The PDK used here is IHP SG13G2 with a modified .lib file: the timing, capacitance and power values were changed, while the .lef, .gds and wire RC files are unchanged. All results below are for the modified .lib, and differ from what the original PDK gives.

### config.mk
export PLATFORM = ihp-sg13g2
export DESIGN_NAME = time_set_ctrl
export DESIGN_NICKNAME = d
export VERILOG_FILES = /design/src/rtl/clock_pkg.sv /design/src/rtl/time_set_ctrl_btn_debounce.sv /design/src/rtl/time_set_ctrl.sv
export SDC_FILE = /design/constraint.sdc
export NUM_CORES = 1
export LEC_CHECK = 0
export BUFFER_PORTS_ARGS = -buffer_cell sg13g2_buf_4
export CORE_MARGIN = 25
export CORE_UTILIZATION = 30
export CTS_BUF_LIST = sg13g2_buf_16
export DETAILED_ROUTE_END_ITERATION = 7
export LIB_FILES = /design/modified/sg13g2_stdcell_typ_1p20V_25C.lib
export PLACE_DENSITY = 0.49
export SLEW_MARGIN = 10
export SYNTH_ARGS = -nofsm -noshare
export SYNTH_HDL_FRONTEND = slang
export SYNTH_HIERARCHICAL = 1
export SYNTH_SLANG_ARGS = --single-unit
export TNS_END_PERCENT = 10
### constraint.sdc
create_clock -name clk -period 2.1 [get_ports clk]
set_input_delay 0.105 -clock clk [delete_from_list [all_inputs] [get_ports clk]]
set_output_delay 0.105 -clock clk [all_outputs]
set_load 0.005 [all_outputs]
### src/rtl/clock_pkg.sv
// Shared types and field limits for the clock time-setting path.
// Field widths match the display core's hours/minutes ports.
package clock_pkg;

    localparam int unsigned HRS_W = 5;
    localparam int unsigned MIN_W = 7;

    localparam logic [HRS_W-1:0] HRS_MAX = 5'd23;
    localparam logic [MIN_W-1:0] MIN_MAX = 7'd59;

    typedef enum logic [1:0] {
        RUN,
        EDIT_H,
        EDIT_M,
        COMMIT
    } state_e;

    typedef enum logic [1:0] {
        FIELD_NONE    = 2'b00,
        FIELD_HOURS   = 2'b01,
        FIELD_MINUTES = 2'b10
    } field_e;

    // Out-of-range values also wrap to zero so a shadow can never escape its legal range.
    function automatic logic [HRS_W-1:0] next_hours(input logic [HRS_W-1:0] h);
        return (h >= HRS_MAX) ? '0 : h + HRS_W'(1);
    endfunction

    function automatic logic [MIN_W-1:0] next_minutes(input logic [MIN_W-1:0] m);
        return (m >= MIN_MAX) ? '0 : m + MIN_W'(1);
    endfunction

endpackage

### src/rtl/time_set_ctrl_btn_debounce.sv
// Pushbutton conditioner: 2-FF synchronizer, stable-level debounce and a
// one-cycle pulse on each accepted press.
module btn_debounce #(
    parameter int unsigned DEBOUNCE_CYCLES = 16
) (
    input  logic clk,
    input  logic reset,
    input  logic btn_raw,
    output logic press_p
);
    localparam int unsigned CNT_W = (DEBOUNCE_CYCLES > 2) ? $clog2(DEBOUNCE_CYCLES) : 1;
    localparam logic [CNT_W-1:0] CNT_LAST = CNT_W'(DEBOUNCE_CYCLES - 1);

    logic [1:0]       sync_q, sync_d;
    logic             level_q, level_d;
    logic [CNT_W-1:0] cnt_q, cnt_d;
    logic             accept;
    logic             synced;

    assign synced = sync_q[1];

    // The sample that completes the run is the accepting one, so the
    // counter only has to reach DEBOUNCE_CYCLES-1 before the flip.
    always_comb begin
        sync_d  = {sync_q[0], btn_raw};
        level_d = level_q;
        cnt_d   = '0;
        accept  = (synced != level_q) && (cnt_q == CNT_LAST);
        if (synced != level_q) begin
            if (accept) begin
                level_d = synced;
            end else begin
                cnt_d = cnt_q + CNT_W'(1);
            end
        end
        press_p = accept & synced;
    end

    always_ff @(posedge clk or posedge reset) begin
        if (reset) begin
            sync_q  <= '0;
            level_q <= 1'b0;
            cnt_q   <= '0;
        end else begin
            sync_q  <= sync_d;
            level_q <= level_d;
            cnt_q   <= cnt_d;
        end
    end

endmodule

### src/rtl/time_set_ctrl.sv
// Button-driven time-setting controller: MODE/INC presses edit a shadow copy
// of the running time, then strobe it into the display core.
module time_set_ctrl
    import clock_pkg::*;
#(
    parameter int unsigned DEBOUNCE_CYCLES = 16,
    parameter int unsigned TIMEOUT_CYCLES  = 4096,
    parameter int unsigned BLINK_CYCLES    = 256
) (
    input  logic             clk,
    input  logic             reset,
    input  logic             btn_mode,
    input  logic             btn_inc,
    input  logic [HRS_W-1:0] cur_hours,
    input  logic [MIN_W-1:0] cur_minutes,
    output logic             set,
    output logic [HRS_W-1:0] set_hours,
    output logic [MIN_W-1:0] set_minutes,
    output logic [1:0]       edit_field,
    output logic             blink
);
    localparam int unsigned IDLE_W  = (TIMEOUT_CYCLES > 2) ? $clog2(TIMEOUT_CYCLES) : 1;
    localparam int unsigned BLINK_W = (BLINK_CYCLES > 2) ? $clog2(BLINK_CYCLES) : 1;
    localparam logic [IDLE_W-1:0]  IDLE_LAST  = IDLE_W'(TIMEOUT_CYCLES - 1);
    localparam logic [BLINK_W-1:0] BLINK_LAST = BLINK_W'(BLINK_CYCLES - 1);

    logic mode_p;
    logic inc_p;

    state_e             state_q, state_d;
    logic [HRS_W-1:0]   shadow_h_q, shadow_h_d;
    logic [MIN_W-1:0]   shadow_m_q, shadow_m_d;
    logic [HRS_W-1:0]   set_hours_q, set_hours_d;
    logic [MIN_W-1:0]   set_minutes_q, set_minutes_d;
    logic [IDLE_W-1:0]  idle_q, idle_d;
    logic [BLINK_W-1:0] blink_cnt_q, blink_cnt_d;
    logic               blink_q, blink_d;
    logic               editing_d;

    btn_debounce #(.DEBOUNCE_CYCLES(DEBOUNCE_CYCLES)) u_mode_db (
        .clk     (clk),
        .reset   (reset),
        .btn_raw (btn_mode),
        .press_p (mode_p)
    );

    btn_debounce #(.DEBOUNCE_CYCLES(DEBOUNCE_CYCLES)) u_inc_db (
        .clk     (clk),
        .reset   (reset),
        .btn_raw (btn_inc),
        .press_p (inc_p)
    );

    // Edit FSM: MODE outranks INC, any pulse restarts the idle timer.
    always_comb begin
        state_d    = state_q;
        shadow_h_d = shadow_h_q;
        shadow_m_d = shadow_m_q;
        idle_d     = idle_q;
        unique case (state_q)
            RUN: begin
                idle_d = '0;
                if (mode_p) begin
                    shadow_h_d = cur_hours;
                    shadow_m_d = cur_minutes;
                    state_d    = EDIT_H;
                end
            end
            EDIT_H: begin
                if (mode_p) begin
                    state_d = EDIT_M;
                    idle_d  = '0;
                end else if (inc_p) begin
                    shadow_h_d = next_hours(shadow_h_q);
                    idle_d     = '0;
                end else if (idle_q == IDLE_LAST) begin
                    state_d = RUN;
                    idle_d  = '0;
                end else begin
                    idle_d = idle_q + IDLE_W'(1);
                end
            end
            EDIT_M: begin
                if (mode_p) begin
                    state_d = COMMIT;
                    idle_d  = '0;
                end else if (inc_p) begin
                    shadow_m_d = next_minutes(shadow_m_q);
                    idle_d     = '0;
                end else if (idle_q == IDLE_LAST) begin
                    state_d = RUN;
                    idle_d  = '0;
                end else begin
                    idle_d = idle_q + IDLE_W'(1);
                end
            end
            COMMIT: begin
                state_d = RUN;
                idle_d  = '0;
            end
            default: begin
                state_d = RUN;
                idle_d  = '0;
            end
        endcase
    end

    // Blink is keyed off the next state so it is already low in the first RUN cycle.
    always_comb begin
        editing_d   = (state_d == EDIT_H) || (state_d == EDIT_M);
        blink_cnt_d = '0;
        blink_d     = 1'b0;
        if (editing_d) begin
            blink_d = blink_q;
            if (blink_cnt_q == BLINK_LAST) begin
                blink_d = ~blink_q;
            end else begin
                blink_cnt_d = blink_cnt_q + BLINK_W'(1);
            end
        end
    end

    always_comb begin
        set_hours_d   = shadow_h_q;
        set_minutes_d = shadow_m_q;
    end

    always_ff @(posedge clk or posedge reset) begin
        if (reset) begin
            state_q       <= RUN;
            shadow_h_q    <= '0;
            shadow_m_q    <= '0;
            set_hours_q   <= '0;
            set_minutes_q <= '0;
            idle_q        <= '0;
            blink_cnt_q   <= '0;
            blink_q       <= 1'b0;
        end else begin
            state_q       <= state_d;
            shadow_h_q    <= shadow_h_d;
            shadow_m_q    <= shadow_m_d;
            set_hours_q   <= set_hours_d;
            set_minutes_q <= set_minutes_d;
            idle_q        <= idle_d;
            blink_cnt_q   <= blink_cnt_d;
            blink_q       <= blink_d;
        end
    end

    always_comb begin
        set         = (state_q == COMMIT);
        set_hours   = set_hours_q;
        set_minutes = set_minutes_q;
        blink       = blink_q;
        unique case (state_q)
            EDIT_H:  edit_field = FIELD_HOURS;
            EDIT_M:  edit_field = FIELD_MINUTES;
            default: edit_field = FIELD_NONE;
        endcase
    end

endmodule

### ihp-sg13g2_excerpts/config.mk
# Some lines of ihp-sg13g2/config.mk
# A value set with ?= is a default, which the design's own settings replace.
export DONT_USE_CELLS += \
sg13g2_lgcp_1 \
sg13g2_sighold \
sg13g2_slgcp_1 \
sg13g2_dfrbp_2
export CORE_MARGIN ?= 17.5
export PLACE_DENSITY ?= 0.65
export MIN_ROUTING_LAYER    ?= Metal2
export MAX_ROUTING_LAYER    ?= Metal5
### ihp-sg13g2_excerpts/tech.lef
# Some lines of ihp-sg13g2/lef/sg13g2_tech.lef
LAYER Metal1
  TYPE ROUTING ;
  DIRECTION HORIZONTAL ;
  PITCH 0.42 ;
  WIDTH 0.16 ;
END Metal1
LAYER Metal2
  TYPE ROUTING ;
  DIRECTION VERTICAL ;
  PITCH 0.48 ;
  WIDTH 0.20 ;
END Metal2
LAYER Metal3
  TYPE ROUTING ;
  DIRECTION HORIZONTAL ;
  PITCH 0.42 ;
  WIDTH 0.20 ;
END Metal3
LAYER Metal4
  TYPE ROUTING ;
  DIRECTION VERTICAL ;
  PITCH 0.48 ;
  WIDTH 0.20 ;
END Metal4
LAYER Metal5
  TYPE ROUTING ;
  DIRECTION HORIZONTAL ;
  PITCH 0.42 ;
  WIDTH 0.20 ;
END Metal5
# Some lines of ihp-sg13g2/lef/sg13g2_stdcell.lef
SITE CoreSite
  CLASS CORE ;
  SIZE 0.48 BY 3.78 ;
END CoreSite
### ihp-sg13g2_excerpts/setRC.tcl
# Some lines of ihp-sg13g2/setRC.tcl
# Resistance in kohm and capacitance in pF, per um of wire. Final timing uses extracted values instead.
set_layer_rc -layer Metal2 -resistance 2.53519E-03 -capacitance 1.69121E-04
set_layer_rc -layer Metal3 -resistance 1.54329E-03 -capacitance 1.82832E-04
set_layer_rc -layer Metal4 -resistance 6.31424E-04 -capacitance 1.66454E-04
set_layer_rc -layer Metal5 -resistance 6.84051E-04 -capacitance 8.57431E-05
set_wire_rc -signal -resistance 2.07259E-03 -capacitance 1.73072E-04
set_wire_rc -clock -resistance 2.48603E-03 -capacitance 1.44812E-04
### ihp-sg13g2_excerpts/modified/cells.lib
/* modified .lib: these are not the original PDK's values */
/* Excerpt of the modified library that the flow read. Cells: for some kinds of gate, the type with
   the most instances after synthesis of the first run. It also covers part of the worst setup path
   after synthesis of the first run. Delay tables are given for some arcs of that path, cut to the
   rows and columns near its slews and loads. Where several tables fit an arc's edges, the slowest
   sets its delay; tables that set no delay on this path are left out. Further tables are examples,
   with their first few index points only. Other cells, attributes and tables are omitted. */
/* /design/modified/sg13g2_stdcell_typ_1p20V_25C.lib (modified) */
library (sg13g2_stdcell_typ_1p20V_25C) {
  delay_model : table_lookup;
  capacitive_load_unit (1,pf);
  leakage_power_unit : "1pW";
  time_unit : "1ns";
  voltage_unit : "1V";
  input_threshold_pct_fall : 50;
  input_threshold_pct_rise : 50;
  nom_voltage : 1.2;
  output_threshold_pct_fall : 50;
  output_threshold_pct_rise : 50;
  slew_lower_threshold_pct_fall : 20;
  slew_lower_threshold_pct_rise : 20;
  slew_upper_threshold_pct_fall : 80;
  slew_upper_threshold_pct_rise : 80;
  power_lut_template (POWER_7x7ds1) {
    variable_1 : input_transition_time;
    variable_2 : total_output_net_capacitance;
  }
  lu_table_template (TIMING_DELAY_7x7ds1) {
    variable_1 : input_net_transition;
    variable_2 : total_output_net_capacitance;
  }
  power_lut_template (passive_POWER_7x1ds1) {
    variable_1 : input_transition_time;
  }
  cell (sg13g2_a21oi_1) {
    area : 9.072;
    cell_leakage_power : 172.86;
    pin (Y) {
      direction : "output";
      function : "!((A1*A2)+B1)";
      timing () {
        related_pin : "B1";
        timing_sense : negative_unate;
        timing_type : combinational;
        when : "(A1 * !A2)";
        cell_fall (TIMING_DELAY_7x7ds1) {
          index_1 ("0.0966, 0.174, 0.3294");
          index_2 ("0.001, 0.0234");
          values ( \
            "0.044489, 0.121728", \
            "0.0561988, 0.156569", \
            "0.0712692, 0.208824" \
          );
        }
      }
    }
    pin (A1) {
      direction : "input";
      capacitance : 0.00337559;
    }
    pin (A2) {
      direction : "input";
      capacitance : 0.00341543;
    }
    pin (B1) {
      direction : "input";
      capacitance : 0.00322368;
    }
  }
  cell (sg13g2_and2_1) {
    area : 9.072;
    cell_leakage_power : 162.38;
    pin (X) {
      direction : "output";
      function : "(A*B)";
      timing () {
        related_pin : "A";
        timing_sense : positive_unate;
        timing_type : combinational;
        cell_rise (TIMING_DELAY_7x7ds1) {
          index_1 ("0.0186, 0.0966, 0.174");
          index_2 ("0.001, 0.0234");
          values ( \
            "0.0967943, 0.19722", \
            "0.143791, 0.245638", \
            "0.174632, 0.277685" \
          );
        }
      }
    }
    pin (A) {
      direction : "input";
      capacitance : 0.00279682;
    }
    pin (B) {
      direction : "input";
      capacitance : 0.00278973;
    }
  }
  cell (sg13g2_buf_1) {
    area : 7.2576;
    cell_leakage_power : 130.174;
    pin (X) {
      direction : "output";
      function : "A";
      timing () {
        related_pin : "A";
        timing_sense : positive_unate;
        timing_type : combinational;
        cell_rise (TIMING_DELAY_7x7ds1) {
          index_1 ("0.0186, 0.0966");
          index_2 ("0.001, 0.0234, 0.039");
          values ( \
            "0.0874736, 0.202954, 0.279648", \
            "0.146035, 0.262641, 0.33946" \
          );
        }
      }
    }
    pin (A) {
      direction : "input";
      capacitance : 0.0028066;
    }
  }
  cell (sg13g2_dfrbpq_1) {
    area : 48.9888;
    cell_leakage_power : 903.613;
    pin (Q) {
      direction : "output";
      function : "IQ";
      timing () {
        related_pin : "CLK";
        timing_sense : non_unate;
        timing_type : rising_edge;
        cell_rise (TIMING_DELAY_7x7ds1) {
          index_1 ("0.0186, 0.0966");
          index_2 ("0.001, 0.0234");
          values ( \
            "0.268857, 0.381076", \
            "0.333479, 0.446687" \
          );
        }
      }
    }
    pin (CLK) {
      direction : "input";
      capacitance : 0.00246502;
      internal_power () {
        rise_power (passive_POWER_7x1ds1) {
          index_1 ("0.0186, 0.0966, 0.174");
          values ( \
            "0.0117096, 0.0113001, 0.0113281" \
          );
        }
      }
    }
    pin (D) {
      direction : "input";
      capacitance : 0.00126346;
    }
    pin (RESET_B) {
      direction : "input";
      capacitance : 0.00452713;
    }
    ff (IQ,IQN) {
      clear : "RESET_B'";
      clocked_on : "CLK";
      next_state : "D";
    }
  }
  cell (sg13g2_inv_1) {
    area : 5.4432;
    cell_leakage_power : 86.3144;
    pin (Y) {
      direction : "output";
      function : "!(A)";
      timing () {
        related_pin : "A";
        timing_sense : negative_unate;
        timing_type : combinational;
        cell_rise (TIMING_DELAY_7x7ds1) {
          index_1 ("0.0186, 0.0966, 0.174");
          index_2 ("0.001, 0.0234, 0.039");
          values ( \
            "0.0228268, 0.0942356, 0.142232", \
            "0.0442151, 0.141391, 0.1913", \
            "0.0548998, 0.178743, 0.234473" \
          );
        }
      }
    }
    pin (A) {
      direction : "input";
      capacitance : 0.00286745;
    }
  }
  cell (sg13g2_mux2_1) {
    area : 18.144;
    cell_leakage_power : 332.558;
    pin (X) {
      direction : "output";
      function : "(!S*A0)+(S*A1)";
      timing () {
        related_pin : "A0";
        timing_sense : positive_unate;
        timing_type : combinational;
        cell_rise (TIMING_DELAY_7x7ds1) {
          index_1 ("0.0186, 0.0966, 0.174");
          index_2 ("0.001, 0.0234");
          values ( \
            "0.120532, 0.228273", \
            "0.174713, 0.282962", \
            "0.211583, 0.321194" \
          );
        }
      }
    }
    pin (A0) {
      direction : "input";
      capacitance : 0.0025303;
    }
    pin (A1) {
      direction : "input";
      capacitance : 0.002625;
    }
    pin (S) {
      direction : "input";
      capacitance : 0.00459578;
    }
  }
  cell (sg13g2_nand2_1) {
    area : 7.2576;
    cell_leakage_power : 126.743;
    pin (Y) {
      direction : "output";
      function : "!(A*B)";
    }
    pin (A) {
      direction : "input";
      capacitance : 0.00331882;
    }
    pin (B) {
      direction : "input";
      capacitance : 0.00342484;
    }
  }
  cell (sg13g2_nand2b_1) {
    area : 9.072;
    pin (Y) {
      direction : "output";
      function : "!(!A_N*B)";
      timing () {
        related_pin : "A_N";
        timing_sense : positive_unate;
        timing_type : combinational;
        cell_fall (TIMING_DELAY_7x7ds1) {
          index_1 ("0.0186, 0.0966");
          index_2 ("0.001, 0.0234");
          values ( \
            "0.109012, 0.276114", \
            "0.165053, 0.333187" \
          );
        }
      }
    }
    pin (A_N) {
      direction : "input";
      capacitance : 0.00257851;
    }
    pin (B) {
      direction : "input";
      capacitance : 0.00347918;
    }
  }
  cell (sg13g2_nand3b_1) {
    area : 12.7008;
    pin (Y) {
      direction : "output";
      function : "!(!A_N*B*C)";
      timing () {
        related_pin : "A_N";
        timing_sense : positive_unate;
        timing_type : combinational;
        cell_rise (TIMING_DELAY_7x7ds1) {
          index_1 ("0.3294, 0.6408, 1.263");
          index_2 ("0.001, 0.0234, 0.039");
          values ( \
            "0.243262, 0.360255, 0.435331", \
            "0.314481, 0.440119, 0.514812", \
            "0.411802, 0.558305, 0.631963" \
          );
        }
      }
    }
    pin (A_N) {
      direction : "input";
      capacitance : 0.00255594;
    }
    pin (B) {
      direction : "input";
      capacitance : 0.00341905;
    }
    pin (C) {
      direction : "input";
      capacitance : 0.00343832;
    }
  }
  cell (sg13g2_nand4_1) {
    area : 10.8864;
    pin (Y) {
      direction : "output";
      function : "!(A*B*C*D)";
      timing () {
        related_pin : "C";
        timing_sense : negative_unate;
        timing_type : combinational;
        cell_fall (TIMING_DELAY_7x7ds1) {
          index_1 ("0.0966, 0.174, 0.3294");
          index_2 ("0.001, 0.0234, 0.039");
          values ( \
            "0.182422, 0.499557, 0.713445", \
            "0.213608, 0.544916, 0.760011", \
            "0.259672, 0.626384, 0.848347" \
          );
        }
      }
    }
    pin (A) {
      direction : "input";
      capacitance : 0.00330168;
    }
    pin (B) {
      direction : "input";
      capacitance : 0.00346189;
    }
    pin (C) {
      direction : "input";
      capacitance : 0.00348343;
    }
    pin (D) {
      direction : "input";
      capacitance : 0.00344924;
    }
  }
  cell (sg13g2_nor2_1) {
    area : 7.2576;
    cell_leakage_power : 87.0697;
    pin (Y) {
      direction : "output";
      function : "!(A+B)";
      internal_power () {
        related_pin : "B";
        rise_power (POWER_7x7ds1) {
          index_1 ("0.0186, 0.0966, 0.174");
          index_2 ("0.001, 0.0234");
          values ( \
            "0.00386465, 0.0045875", \
            "0.00372033, 0.00414927", \
            "0.00398693, 0.004111" \
          );
        }
      }
    }
    pin (A) {
      direction : "input";
      capacitance : 0.00352719;
    }
    pin (B) {
      direction : "input";
      capacitance : 0.00338611;
    }
  }
  cell (sg13g2_nor3_1) {
    area : 9.072;
    pin (Y) {
      direction : "output";
      function : "!(A+B+C)";
      timing () {
        related_pin : "C";
        timing_sense : negative_unate;
        timing_type : combinational;
        cell_rise (TIMING_DELAY_7x7ds1) {
          index_1 ("0.174, 0.3294, 0.6408");
          index_2 ("0.0234, 0.039");
          values ( \
            "0.397715, 0.57013", \
            "0.473081, 0.651053", \
            "0.596286, 0.798585" \
          );
        }
      }
    }
    pin (A) {
      direction : "input";
      capacitance : 0.00349274;
    }
    pin (B) {
      direction : "input";
      capacitance : 0.00350582;
    }
    pin (C) {
      direction : "input";
      capacitance : 0.00336256;
    }
  }
  cell (sg13g2_o21ai_1) {
    area : 9.072;
    cell_leakage_power : 216.554;
    pin (Y) {
      direction : "output";
      function : "!((A1+A2)*B1)";
      timing () {
        related_pin : "A1";
        timing_sense : negative_unate;
        timing_type : combinational;
        cell_rise (TIMING_DELAY_7x7ds1) {
          index_1 ("0.0186, 0.0966");
          index_2 ("0.001, 0.0234");
          values ( \
            "0.0668415, 0.223627", \
            "0.0953483, 0.256032" \
          );
        }
      }
    }
    pin (A1) {
      direction : "input";
      capacitance : 0.00313554;
    }
    pin (A2) {
      direction : "input";
      capacitance : 0.00310676;
    }
    pin (B1) {
      direction : "input";
      capacitance : 0.00298496;
    }
  }
  cell (sg13g2_or2_1) {
    area : 9.072;
    cell_leakage_power : 179.236;
    pin (X) {
      direction : "output";
      function : "(A+B)";
      timing () {
        related_pin : "A";
        timing_sense : positive_unate;
        timing_type : combinational;
        cell_rise (TIMING_DELAY_7x7ds1) {
          index_1 ("0.0186, 0.0966");
          index_2 ("0.001, 0.0234");
          values ( \
            "0.079477, 0.172501", \
            "0.131878, 0.225639" \
          );
        }
      }
    }
    pin (A) {
      direction : "input";
      capacitance : 0.00219719;
    }
    pin (B) {
      direction : "input";
      capacitance : 0.00204444;
    }
  }
  cell (sg13g2_xnor2_1) {
    area : 14.5152;
    cell_leakage_power : 227.877;
    pin (Y) {
      direction : "output";
      function : "!(A^B)";
      timing () {
        related_pin : "A";
        timing_sense : non_unate;
        timing_type : combinational;
        cell_rise (TIMING_DELAY_7x7ds1) {
          index_1 ("0.0186, 0.0966, 0.174");
          index_2 ("0.001, 0.0234, 0.039");
          values ( \
            "0.0739787, 0.253524, 0.375832", \
            "0.111435, 0.297273, 0.420075", \
            "0.134704, 0.335059, 0.458922" \
          );
        }
      }
      internal_power () {
        related_pin : "B";
        rise_power (POWER_7x7ds1) {
          index_1 ("0.0186, 0.0966, 0.174");
          index_2 ("0.001, 0.0234");
          values ( \
            "0.00787511, 0.00784238", \
            "0.0075413, 0.00769737", \
            "0.00754682, 0.00771117" \
          );
        }
      }
    }
    pin (A) {
      direction : "input";
      capacitance : 0.00528448;
    }
    pin (B) {
      direction : "input";
      capacitance : 0.00478301;
    }
  }
}
(results with the modified .lib)
; ---- Word-level counts from Yosys, hierarchy flattened
; Index checks and enable logic that the tools add are counted.
[totals]
output_inout_bits = 16
register_bits = 61
[classes]
n_mux = 29
magnitude_cmp = 2
add_sub_neg = 6
eq_ne = 17
bitwise_logic = 3
reduce_logical = 12
[ops]
columns = operator, count
row1 = $mux W12, 3
row2 = $mux W7, 4
row3 = $pmux W12 S2, 1
row4 = $mux W5, 4
row5 = $mux W4, 4
row6 = $mux W8, 2
row7 = $pmux W7 S2, 1
row8 = $add A12 B1 Y12 const B, 1
row9 = $eq A12 B12 Y1 const B, 1
row10 = $mux W2, 5
row11 = $ne A2 B2 Y1 const B, 5
row12 = $pmux W5 S2, 1
row13 = $add A4 B1 Y4 const B, 2
row14 = $add A8 B1 Y8 const B, 1
row15 = $eq A4 B4 Y1 const B, 2
row16 = $eq A8 B8 Y1 const B, 1
row17 = $pmux W2 S4, 1
row18 = $reduce_and A4 Y1, 2
row19 = $add A7 B1 Y7 const B, 1
row20 = $ge A7 B6 Y1 const B, 1
row21 = $eq A2 B2 Y1 const B, 3
row22 = $add A5 B1 Y5 const B, 1
row23 = $ge A5 B5 Y1 const B, 1
row24 = $eq A2 B1 Y1 const B, 2
row25 = 12 further kinds, 19

; ---- Logic depth before layout (Yosys ltp)
; Gate-level depths: netlist of the first run.
[logic_depth]
ltp_word = 9
mapped_depth = 8
mapped_depth_nobuf = 7

; ---- Modules after synthesis
; Netlist of the first run, hierarchy kept.
[modules_own_cells]
columns = mod, cells_each, n_inst, seq_area_each_um2, area_each_um2
row1 = time_set_ctrl, 210, 1, 2302.5, 3864.4
row2 = btn_debounce, 23, 2, 342.9, 489.9

; ---- Worst setup path after synthesis of the first run
; Ideal clock, no wire load.
[synth_path]
path_type = register -> register
start = reg u_mode_db.cnt_q[1]
end = reg shadow_h_q[3], in the netlist set_hours_d[3]
path_slack_ps = -276
stages_incl_launch_ff = 8
required_time_ps = 1877
t_arrival_ps = 2153
path_buffers = 1
setup_time_ps = 223
path_cell_list = dfrbpq_1 -> nand4_1 -> nor3_1 -> nand3b_1 -> a21o_1 -> buf_1 -> a21oi_1 -> nand2b_1
[synth_via]
elab_chain_cells = 5
[synth_rtl]
columns = element, line_no
row1 = "start, declared", time_set_ctrl_btn_debounce.sv:16  ; logic [CNT_W-1:0] cnt_q, cnt_d;
row2 = "start signal, assigned", time_set_ctrl_btn_debounce.sv:47  ; cnt_q <= cnt_d;
row3 = $eq A4 B4 Y1 *, time_set_ctrl_btn_debounce.sv:28  ; accept = (synced != level_q) && (cnt_q == CNT_LAST);
row4 = $logic_and A1 B1 Y1 *, time_set_ctrl_btn_debounce.sv:28
row5 = $and A1 B1 Y1 *, time_set_ctrl_btn_debounce.sv:36  ; press_p = accept & synced;
row6 = net mode_p, time_set_ctrl.sv:27  ; logic mode_p;
row7 = $ne A2 B2 Y1 (no line), n/a
row8 = $reduce_and A4 Y1 (no line) *, n/a
row9 = "end signal, assigned", time_set_ctrl.sv:140  ; shadow_h_q <= shadow_h_d;
row10 = "end, declared", time_set_ctrl.sv:31  ; logic [HRS_W-1:0] shadow_h_q, shadow_h_d;
; The timed path passes the listed nets; every way through them passes the cells marked *.
; A chain may end at the register's enable or synchronous reset.

; ---- Worst setup path after layout of the first run
[layout_path]
start = reg u_inc_db.cnt_q[3]
end = reg blink_cnt_q[2]
[layout_via]
elab_chain_cells = 9
[layout_rtl]
columns = element, line_no
row1 = "start, declared", time_set_ctrl_btn_debounce.sv:16
row2 = "start signal, assigned", time_set_ctrl_btn_debounce.sv:47
row3 = $eq A4 B4 Y1 *, time_set_ctrl_btn_debounce.sv:28
row4 = $logic_and A1 B1 Y1 *, time_set_ctrl_btn_debounce.sv:28
row5 = $and A1 B1 Y1 *, time_set_ctrl_btn_debounce.sv:36
row6 = net inc_p, time_set_ctrl.sv:28  ; logic inc_p;
row7 = $mux W2 *, time_set_ctrl.sv:87  ; end else if (inc_p) begin
row8 = $mux W2 (on tied branches), "time_set_ctrl.sv:84, time_set_ctrl.sv:70"
row9 = $pmux W2 S4 *, time_set_ctrl.sv:60  ; unique case (state_q)
row10 = $eq A2 B1 Y1 / $eq A2 B2 Y1 (equally long branches), time_set_ctrl.sv:110  ; editing_d = (state_d == EDIT_H) || (state_d == EDIT_M);
row11 = $logic_or A1 B1 Y1 *, time_set_ctrl.sv:110
row12 = $mux W8 *, time_set_ctrl.sv:113  ; if (editing_d) begin
row13 = net blink_cnt_d[2], time_set_ctrl.sv:36  ; logic [BLINK_W-1:0] blink_cnt_q, blink_cnt_d;
row14 = "end signal, assigned", time_set_ctrl.sv:145  ; blink_cnt_q <= blink_cnt_d;
row15 = "end, declared", time_set_ctrl.sv:36
; Marks and branches as above.

; ---- The excerpt's cells in the synthesized netlist of the first run
[synth_cell_usage]
columns = lib_cell, count, area_um2
row1 = dfrbpq_1, 61, 2988.3
row2 = nor2_1, 37, 268.5
row3 = o21ai_1, 23, 208.7
row4 = nand2_1, 19, 137.9
row5 = xnor2_1, 15, 217.7
row6 = inv_1, 13, 70.8
row7 = a21oi_1, 11, 99.8
row8 = nor3_1, 11, 99.8
row9 = nand2b_1, 7, 63.5
row10 = nand4_1, 5, 54.4
row11 = and2_1, 4, 36.3
row12 = nand3b_1, 3, 38.1
row13 = buf_1, 3, 21.8
row14 = mux2_1, 1, 18.1
row15 = or2_1, 1, 9.1
row16 = types not in the excerpt (11), 42, 511.4
row17 = total, 256, 4844.2

; ---- Cell delays on the worst setup path before layout of the first run
; Ideal clock, no wire load.
[synth_path_start]
path_type = register -> register
launch_clk_at_ns = 0.0000
[synth_path_arcs]
columns = lib_cell, arc, edge_in_out, in_slew_ns, fanout, load_pF, arc_delay_ns
row1 = dfrbpq_1, CLK -> Q, rise -> rise, 0.0000, 4, 0.0154, 0.3256
row2 = nand4_1, C -> Y, rise -> fall, 0.1248, 4, 0.0124, 0.3578
row3 = nor3_1, C -> Y, fall -> rise, 0.3178, 10, 0.0312, 0.5565
row4 = nand3b_1, A_N -> Y, rise -> rise, 0.5552, 1, 0.0032, 0.3070
row5 = a21o_1, A2 -> X, rise -> rise, 0.1050, 1, 0.0028, 0.1277
row6 = buf_1, A -> X, rise -> rise, 0.0346, 10, 0.0326, 0.2606
row7 = a21oi_1, B1 -> Y, rise -> fall, 0.2481, 1, 0.0025, 0.0715
row8 = nand2b_1, A_N -> Y, fall -> fall, 0.0684, 1, 0.0013, 0.1468
[synth_capture]
t_arrival_ns = 2.1535
required_time_ns = 1.8772
path_slack_ns = -0.2763

(results with the modified .lib)
==> out/qor.csv, run 1 <==
metric;value;unit
status;finished, violations left;
violations;fanout limit;
metal3_length;3.53;mm
drtPass1Iterations;4;
via_per_inst;5.44;
min_to;set_minutes_d[4];
taps;0;
ys_top_cells_by_area;dfrbpq_1 62%, nor2_1 5.5%, xnor2_1 4.5%;
synth_seq_cells;61;
worstHoldStart;cur_minutes[4];
fp-row-count;33;
max-slew-margin-rel;86.2;%
rr_startpoint;u_inc_db/cnt_q[3];
total_leakage_power;711;nW
grt_usage;3.76;%
placed_cell_area;5610;sq um
place_hpwl;5.80;mm
design_area;6700;sq um
antenna_left;0;
fp.coreArea;15700;sq um
dieWidth;177;um
syn-num-nets;272;
synth_area;4840;sq um
antenna_found_initial;0;
worst_setup_path_end_kind;flip-flop;
peakVddDrop;0.0159;V
finalSetupTns;0;ps
fin_ws;21.6;ps
cts_tree;built;
drv_fanout;1;
worstMarginPinSlew;346;ps
port_buffers;31;
grt_max_degree;17;
muxShareOfSynthArea;0.375;%
seq_area_frac_synth;61.7;%
routed-wl-metal4;42;um
overflow;0;
yosys.area_share.simple;18.5;%
clkSinkCount;61;
place_ws;-20.6;ps
fin_cells;370;
synthXorXnorAreaFrac;7.79;%
nets;373;
crit_path_start_kind;flip-flop;
synth_ff_type;dfrbpq_1;
yosys_warnings;5;
h-tree-depth;4;
path_max_fanout;8;
area_delta_synth_final;38.4;%
synth_compound_area_share;9.02;%
wl_metal2;4.47;mm
required;2330;ps
reg2reg_depth;8;
synth_comb_area_leader;simple AND/OR/NAND/NOR gates;
report.final.setup_viol;0;
drtIter0Drc;57;
ys_top_cells_by_count;61 x dfrbpq_1, 37 x nor2_1, 23 x o21ai_1;
wirelength;8.04;mm
die_y;177;um
grt_pass1_wl;13.0;mm
rsz0062_at_grt;true;
cts_buffer_depth;2;
yosysTopAreaCell;dfrbpq_1;
die_area;31400;sq um
clkTransAtPathRegs;50;ps
avgSynthCellArea;18.9;sq um
fin_worst_skew;4.46;ps
yosysUniqueCellTypes;26;
maxSlewViolCount;0;
r2r-end;blink_cnt_q[2];
crit_arrival;2300;ps
antenna_cells;0;
gp_congestion;0.491;
rrSetupSlack;20;ps
synth_top_area_share;61.7;%
clockRootBuffer;buf_16;
grt_pass1_vias;2145;
drive_gt1_share;17.6;%
synthCells;256;
power_density;566;nW/um^2
vias;2013;
drc_errors;0;
maxCapViolCount;0;
insertion_delay;440;ps
hold_depth;4;
ios;32;
yosysMostFrequentCell;dfrbpq_1;
hold_class;input pin to flip-flop;
post-route-period-util;99.0;%
crit_type;flip-flop to flip-flop;
wire_per_inst;21.7;um
period_needed;2080;ps
hold_viol;0;
max_freq;481;MHz
cts_buffers;17;
dp.cells;324;
initial_utilization;30.8;%
==> cell families after synthesis <==
family	Yosys count
compound gates	45
xor+xnor	26
buf+inv	19
flops	61
mux	1
simple gates	104
==> power breakdown <==
group / switching [mW] / total (mW) / internal [mW]
registers: 0.00376 / 1.62 / 1.62
logic: 0.0328 / 0.0838 / 0.0510
clock network: 0.486 / 2.09 / 1.60
==> cells in the final DEF (no fill, tap or decap), types with 5 or more instances in the layout <==
cell,n
buf_1,39
a22oi_1,6
nand4_1,5
buf_4,31
nand3_1,5
nand2_1,18
a21oi_1,10
xnor2_1,15
nand2b_1,7
nor3_1,9
inv_1,28
xor2_1,11
dfrbpq_1,60
o21ai_1,23
dlygate4sd3_1,10
nor2_1,35
buf_16,17
==> worst max path at each step <==
stage | cells after the start | to | slack [ps] | from
finish | 8 | blink_cnt_q[2] | 20 | u_inc_db/cnt_q[3]
global route | 8 | set_hours_d[3] | -160 | u_inc_db/cnt_q[0]
CTS | 7 | set_hours_d[3] | 10 | u_mode_db/cnt_q[3]
detailed placement | 8 | set_hours_d[3] | -20 | u_inc_db/cnt_q[3]
global placement | 7 | set_hours_d[0] | 20 | u_mode_db/cnt_q[3]
floorplan | 7 | set_hours_d[3] | -2 | u_mode_db/cnt_q[1]
==> through the flow <==
stage	hold slack [ps]	total power, mW	utilization, %
detailed placement	272	1.71	35.6
global route	41.7	3.88	42.6
global placement	272	1.71	35.6
finish	37.4	3.79	42.6
floorplan	160	1.67	-
CTS	14.5	3.82	42.2
==> cell type report <==
type | instances | area (sq um)
fill | 943 | 9040
sequential | 61 | 2990
multi-input combinational | 176 | 1760
timing repair buffer | 88 | 1030
clock buffer | 17 | 771
clock inverter | 15 | 81.6
inverter | 13 | 70.8
==> flip-flops by register name, summed over array words and instances, names as in the netlist, 2 cells and up <==
| name | cells |
|---|---|
| u_inc_db/cnt_q | 4 |
| u_mode_db/cnt_q | 4 |
| u_inc_db/sync_q | 2 |
| set_minutes | 7 |
| blink_cnt_q | 8 |
| set_hours_d | 5 |
| state_q | 2 |
| u_mode_db/sync_q | 2 |
| set_minutes_d | 7 |
| idle_q | 12 |
| set_hours | 5 |
==> critical path: stages, from the launching register on <==
cell	delay (ps)
dfrbpq_1	330
nand4_1	310
nor3_2	250
buf_1	240
nand2b_1	160
or2_1	160
o21ai_1	130
buf_8	210
nor2_1	80
==> routing by layer <==
metal   global-route usage [%]  vias to the layer above  share of wire, %
Metal1                       -                     1129                 -
Metal2                    9.27                      872                56
Metal3                    6.13                       12                44
Metal4                       0                        0              0.52
Metal5                       0                        -                 0
==> repair_timing <==
item,CTS,global route
pin swaps,2,11
setup buffers,0,4
hold buffers,10,0
gates resized for setup,2,8
endpoints found under the hold margin,10,0
endpoints found under the setup margin,13,30
No activity file was read; power rests on OpenSTA's default activity.
==> run 2: changes to the inputs <==
REMOVE_ABC_BUFFERS = 1   (was not set)
SKIP_CTS_REPAIR_TIMING = 1   (was not set)
SYNTH_HIERARCHICAL = not set   (was 1)
(results with the modified .lib)
==> run 2 against run 1 <==
Net effect:
- critical path type unchanged
- maximum frequency rose by 4.5%
- the flow still finishes with violations (fanout limit)
- die area fell by 0.70%
- clock-buffer cell count stayed put
==> out/qor.csv, run 2 <==
metric;value;unit
nets;350;
avgSynthCellArea;19.4;sq um
port_buffers;31;
wire_per_inst;23.6;um
worstMarginPinSlew;394;ps
total_leakage_power;725;nW
dp.cells;299;
synth_ff_type;dfrbpq_1;
fin_worst_hold_slack;345;ps
cts_buffer_depth;2;
drive_gt1_share;18.5;%
crit_path_start_kind;flip-flop;
yosys_warnings;1;
yosysTopAreaCell;dfrbpq_1;
peakVddDrop;0.00858;V
grt_pass1_vias;1978;
synth_seq_cells;61;
fin_worst_skew;6.40;ps
report.final.setup_viol;0;
final_common_cell;dfrbpq_1;
drtPass1Iterations;4;
design_area;6460;sq um
ios;32;
vias;1952;
place_hpwl;5.86;mm
cts_tree;built;
antenna_left;0;
initial_utilization;30.6;%
grt_pass1_wl;12.4;mm
synthCells;247;
fillers;938;
grt_max_degree;17;
placed_cell_area;5420;sq um
h-tree-depth;4;
power_density;574;nW/um^2
die_area;31100;sq um
period_needed;1990;ps
antenna_found_initial;0;
fp-row-count;33;
crit_type;flip-flop to flip-flop;
rsz0062_at_grt;true;
largest-register;idle_q;
max_freq;503;MHz
clkTransAtPathRegs;50;ps
ys_top_cells_by_count;61 x dfrbpq_1, 35 x nor2_1, 23 x o21ai_1;
metal3_length;3.74;mm
wl_metal2;4.13;mm
path_max_fanout;7;
fp.coreArea;15700;sq um
taps;0;
cts_buffers;17;
post-route-period-util;94.7;%
die_y;176;um
worst_setup_path_end_kind;flip-flop;
violations;fanout limit;
overflow;0;
finalSetupTns;0;ps
max-slew-margin-rel;84.3;%
area_delta_synth_final;34.7;%
maxCapViolCount;0;
drc_errors;0;
wirelength;7.91;mm
seq_area_frac_synth;62.3;%
fin_cells;335;
hold_class;flip-flop to flip-flop;
synth_area;4800;sq um
antenna_cells;0;
crit_arrival;2230;ps
clkSinkCount;61;
clockRootBuffer;buf_16;
required;2340;ps
synth_top_area_share;62.3;%
top_regs;idle_q (12), blink_cnt_q (8);
drv_fanout;1;
grt_usage;3.66;%
insertion_delay;440;ps
yosysUniqueCellTypes;25;
maxSlewViolCount;0;
drtIter0Drc;94;
gp_congestion;0.501;
via_per_inst;5.83;
dieWidth;176;um
yosysMostFrequentCell;dfrbpq_1;
ys_top_cells_by_area;dfrbpq_1 62%, nor2_1 5.3%, o21ai_1 4.3%;
final_cell_mix;61 x dfrbpq_1, 34 x nor2_1, 31 x buf_4, 23 x o21ai_1, 18 x buf_1;
largest_register_ffs;12;
routed-wl-metal4;40;um
status;finished, violations left;
hold_viol;0;
[run 2: area by class of cell]
cell class              count  area, sq um  area share (%)
clock buffers              17          771            11.9
repair buffers             72          905            14.0
inverters                  11         59.9           0.927
multi-input cells         171         1720            26.6
clock inverters             3         16.3           0.253
flip-flops and latches     61         2990            46.3
[run 2: layer usage]
metal	track usage, %	share of wire [%]
Metal2	8.38	52
Metal3	6.44	47
Metal4	0	0.51
Metal5	0	0
[run 2: worst paths after layout]
check	slack, ps	from	to	cells after the start
worst min register to register	350	u_mode_db.sync_q[0]	u_mode_db.sync_q[1]	0
worst min-delay path	350	u_mode_db.sync_q[0]	u_mode_db.sync_q[1]	0
min in group asynchronous	500	reset	u_inc_db.sync_q[0]	3
worst max register to register	110	u_mode_db.cnt_q[2]	set_hours_d[2]	7
max in group asynchronous	1080	reset	u_inc_db.level_q	4
worst max-delay path	110	u_mode_db.cnt_q[2]	set_hours_d[2]	7
[run 2: per-stage QoR]
step	total power, mW	util [%]	setup slack [ps]
2_1_floorplan	1.66	-	138
3_3_place_gp	1.69	34.5	-49.7
3_5_place_dp	1.69	34.5	-59.1
4_1_cts	3.72	39.5	-96.3
5_1_grt	3.80	41.2	-30.9
6_report	3.71	41.2	111
[run 2: power by group]
part | internal (mW) | switching, mW
Clock | 1.58 | 0.440
Combinational | 0.0514 | 0.0308
Sequential | 1.60 | 0.00649
Total | 3.23 | 0.477
[run 2: critical path, stage by stage, from the launching register on]
cell and delay (ps):
dfrbpq_1 380, nand4_1 230, buf_2 260, nor4_1 350
a21oi_2 120, buf_2 250, o21ai_1 130, o21ai_1 60
[run 2: kinds of logic (layout without fill, tap and decap cells)]
logic type             Yosys count  in the layout  synth area share, %
AND/OR/NAND/NOR                100            100                 18.3
AO/OA/AOI/OAI                   44             44                 9.18
multiplexers                     2              2                0.756
buffers and inverters           15            103                 1.93
flip-flops                      61             61                 62.3
XOR/XNOR                        25             25                 7.56
==> run 3: changes to the inputs <==
CELL_PAD_IN_SITES_DETAIL_PLACEMENT = 0   (was not set)
CELL_PAD_IN_SITES_GLOBAL_PLACEMENT = 1   (was not set)
PLACE_DENSITY = 0.55   (was 0.49)
SLEW_MARGIN = not set   (was 10)
clock period = 2.5 ns   (was 2.1 ns; I/O delays follow)
(results with the modified .lib)
==> run 3 against run 2 <==
Net effect:
- the flow finishes with violations (hold timing, fanout limit)
- critical path depth decreased by 1
- via count is 1.3% lower
- power fell by 16%
- die area is the same
- clock-buffer cell count stayed put
- combinational power is 20% lower
- clock skew fell by 2.6 ps
- design area shrank 1.2%
- largest cell class unchanged
==> out/qor.csv, run 3 (synthesis results as in run 2) <==
metric;value;unit
drc_errors;0;
report.final.setup_viol;0;
die_area;31100;sq um
wire_per_inst;22.8;um
grt_pass1_wl;12.4;mm
wirelength;7.51;mm
crit_type;flip-flop to flip-flop;
dieWidth;176;um
required;2730;ps
worstMarginPinSlew;450;ps
crit_path_start_kind;flip-flop;
drive_gt1_share;16.7;%
design_area;6390;sq um
final_cell_mix;61 x dfrbpq_1, 35 x nor2_1, 31 x buf_4, 23 x o21ai_1, 20 x buf_1;
hold_class;input pin to flip-flop;
fin_worst_skew;3.80;ps
peakVddDrop;0.0110;V
power_density;487;nW/um^2
antenna_cells;0;
place_hpwl;5.77;mm
post-route-period-util;87.7;%
grt_usage;3.62;%
clkTransAtPathRegs;50;ps
drtIter0Drc;74;
metal3_length;3.55;mm
cts_tree;built;
area_delta_synth_final;33.1;%
ios;32;
insertion_delay;440;ps
crit_arrival;2420;ps
clockRootBuffer;buf_16;
wl_metal2;3.88;mm
nets;345;
worst_path_max_delay_cell;nand4_1;
path_cells;nand4_1, nor3_2, nand4_1, a21oi_2, buf_2, nor2_1;
cp_common_cell;nand4_1;
drv_fanout;1;
fin_worst_hold_slack;-0.577;ps
power.total;3.11;mW
maxCapViolCount;0;
antenna_left;0;
antenna_found_initial;0;
cp_slowest_stage_delay;450;ps
hold_viol;1;
grt_max_degree;17;
place_ws;240;ps
total_leakage_power;726;nW
initial_utilization;30.6;%
status;finished, violations left;
fp-row-count;33;
routed-wl-metal4;77;um
max-slew-margin-rel;82.1;%
via_per_inst;5.84;
taps;0;
largest-register;idle_q;
max_freq;456;MHz
gp_congestion;0.496;
worst_setup_path_end_kind;flip-flop;
fin_ws;308;ps
top_regs;idle_q (12), blink_cnt_q (8);
fp.coreArea;15700;sq um
largest_register_ffs;12;
overflow;0;
h-tree-depth;4;
maxSlewViolCount;0;
clkSinkCount;61;
rsz0062_at_grt;false;
period_needed;2190;ps
placed_cell_area;5380;sq um
finalSetupTns;0;ps
drtPass1Iterations;4;
vias;1927;
cts_buffer_depth;2;
port_buffers;31;
die_y;176;um
final_common_cell;dfrbpq_1;
grt_pass1_vias;2034;
violations;hold timing, fanout limit;
path_max_fanout;8;
cts_buffers;17;
-- run 3: cell type report --
cell class	instances	area, sq um
Sequential cell	61	2990
Fill cell	941	9300
Clock inverter	3	16.3
Clock buffer	17	771
Timing Repair Buffer	67	835
Inverter	11	59.9
Multi-Input combinational cell	171	1720
-- run 3: worst max-delay path: cells and delay by family, from the launching register on --
family                 cells  cell delay, ps
AOI/OAI and AO/OA          1             130
buffers and inverters      1             270
DFF                        1             410
and+or+nand+nor            4            1180
-- run 3: where the power goes --
part | internal, mW | total (mW) | switching, mW
Combinational | 0.0419 | 0.0654 | 0.0234
Sequential | 1.34 | 1.35 | 0.00670
Clock | 1.32 | 1.70 | 0.372
Total | 2.71 | 3.11 | 0.402
-- run 3: per-layer routing --
metal / global-route usage [%] / part of all wire, % / vias to the layer above
Metal3: 6.22 / 47 / 10
Metal4: 0 / 1.0 / 0
Metal1: - / - / 1066
Metal5: 0 / 0 / -
Metal2: 8.48 / 52 / 851
-- run 3: path summary, 6_finish.rpt --
check | start | endpoint | slack [ps] | cells past startpoint
hold reg to reg | u_mode_db.sync_q[0] | u_mode_db.sync_q[1] | 350 | 0
setup reg to reg | idle_q[0] | blink_cnt_q[7] | 310 | 6
hold / removal | cur_hours[1] | set_hours_d[1] | -0.6 | 3
min in group asynchronous | reset | u_mode_db.cnt_q[0] | 350 | 3
max in group asynchronous | reset | set_minutes[2] | 1510 | 4
setup / recovery | idle_q[0] | blink_cnt_q[7] | 310 | 6
-- run 3: per-stage QoR --
stage          cells  util [%]
2_1_floorplan    243         -
3_3_place_gp     296      34.3
3_5_place_dp     296      34.3
4_1_cts          316      39.3
5_1_grt          330      40.7
6_report         330      40.7
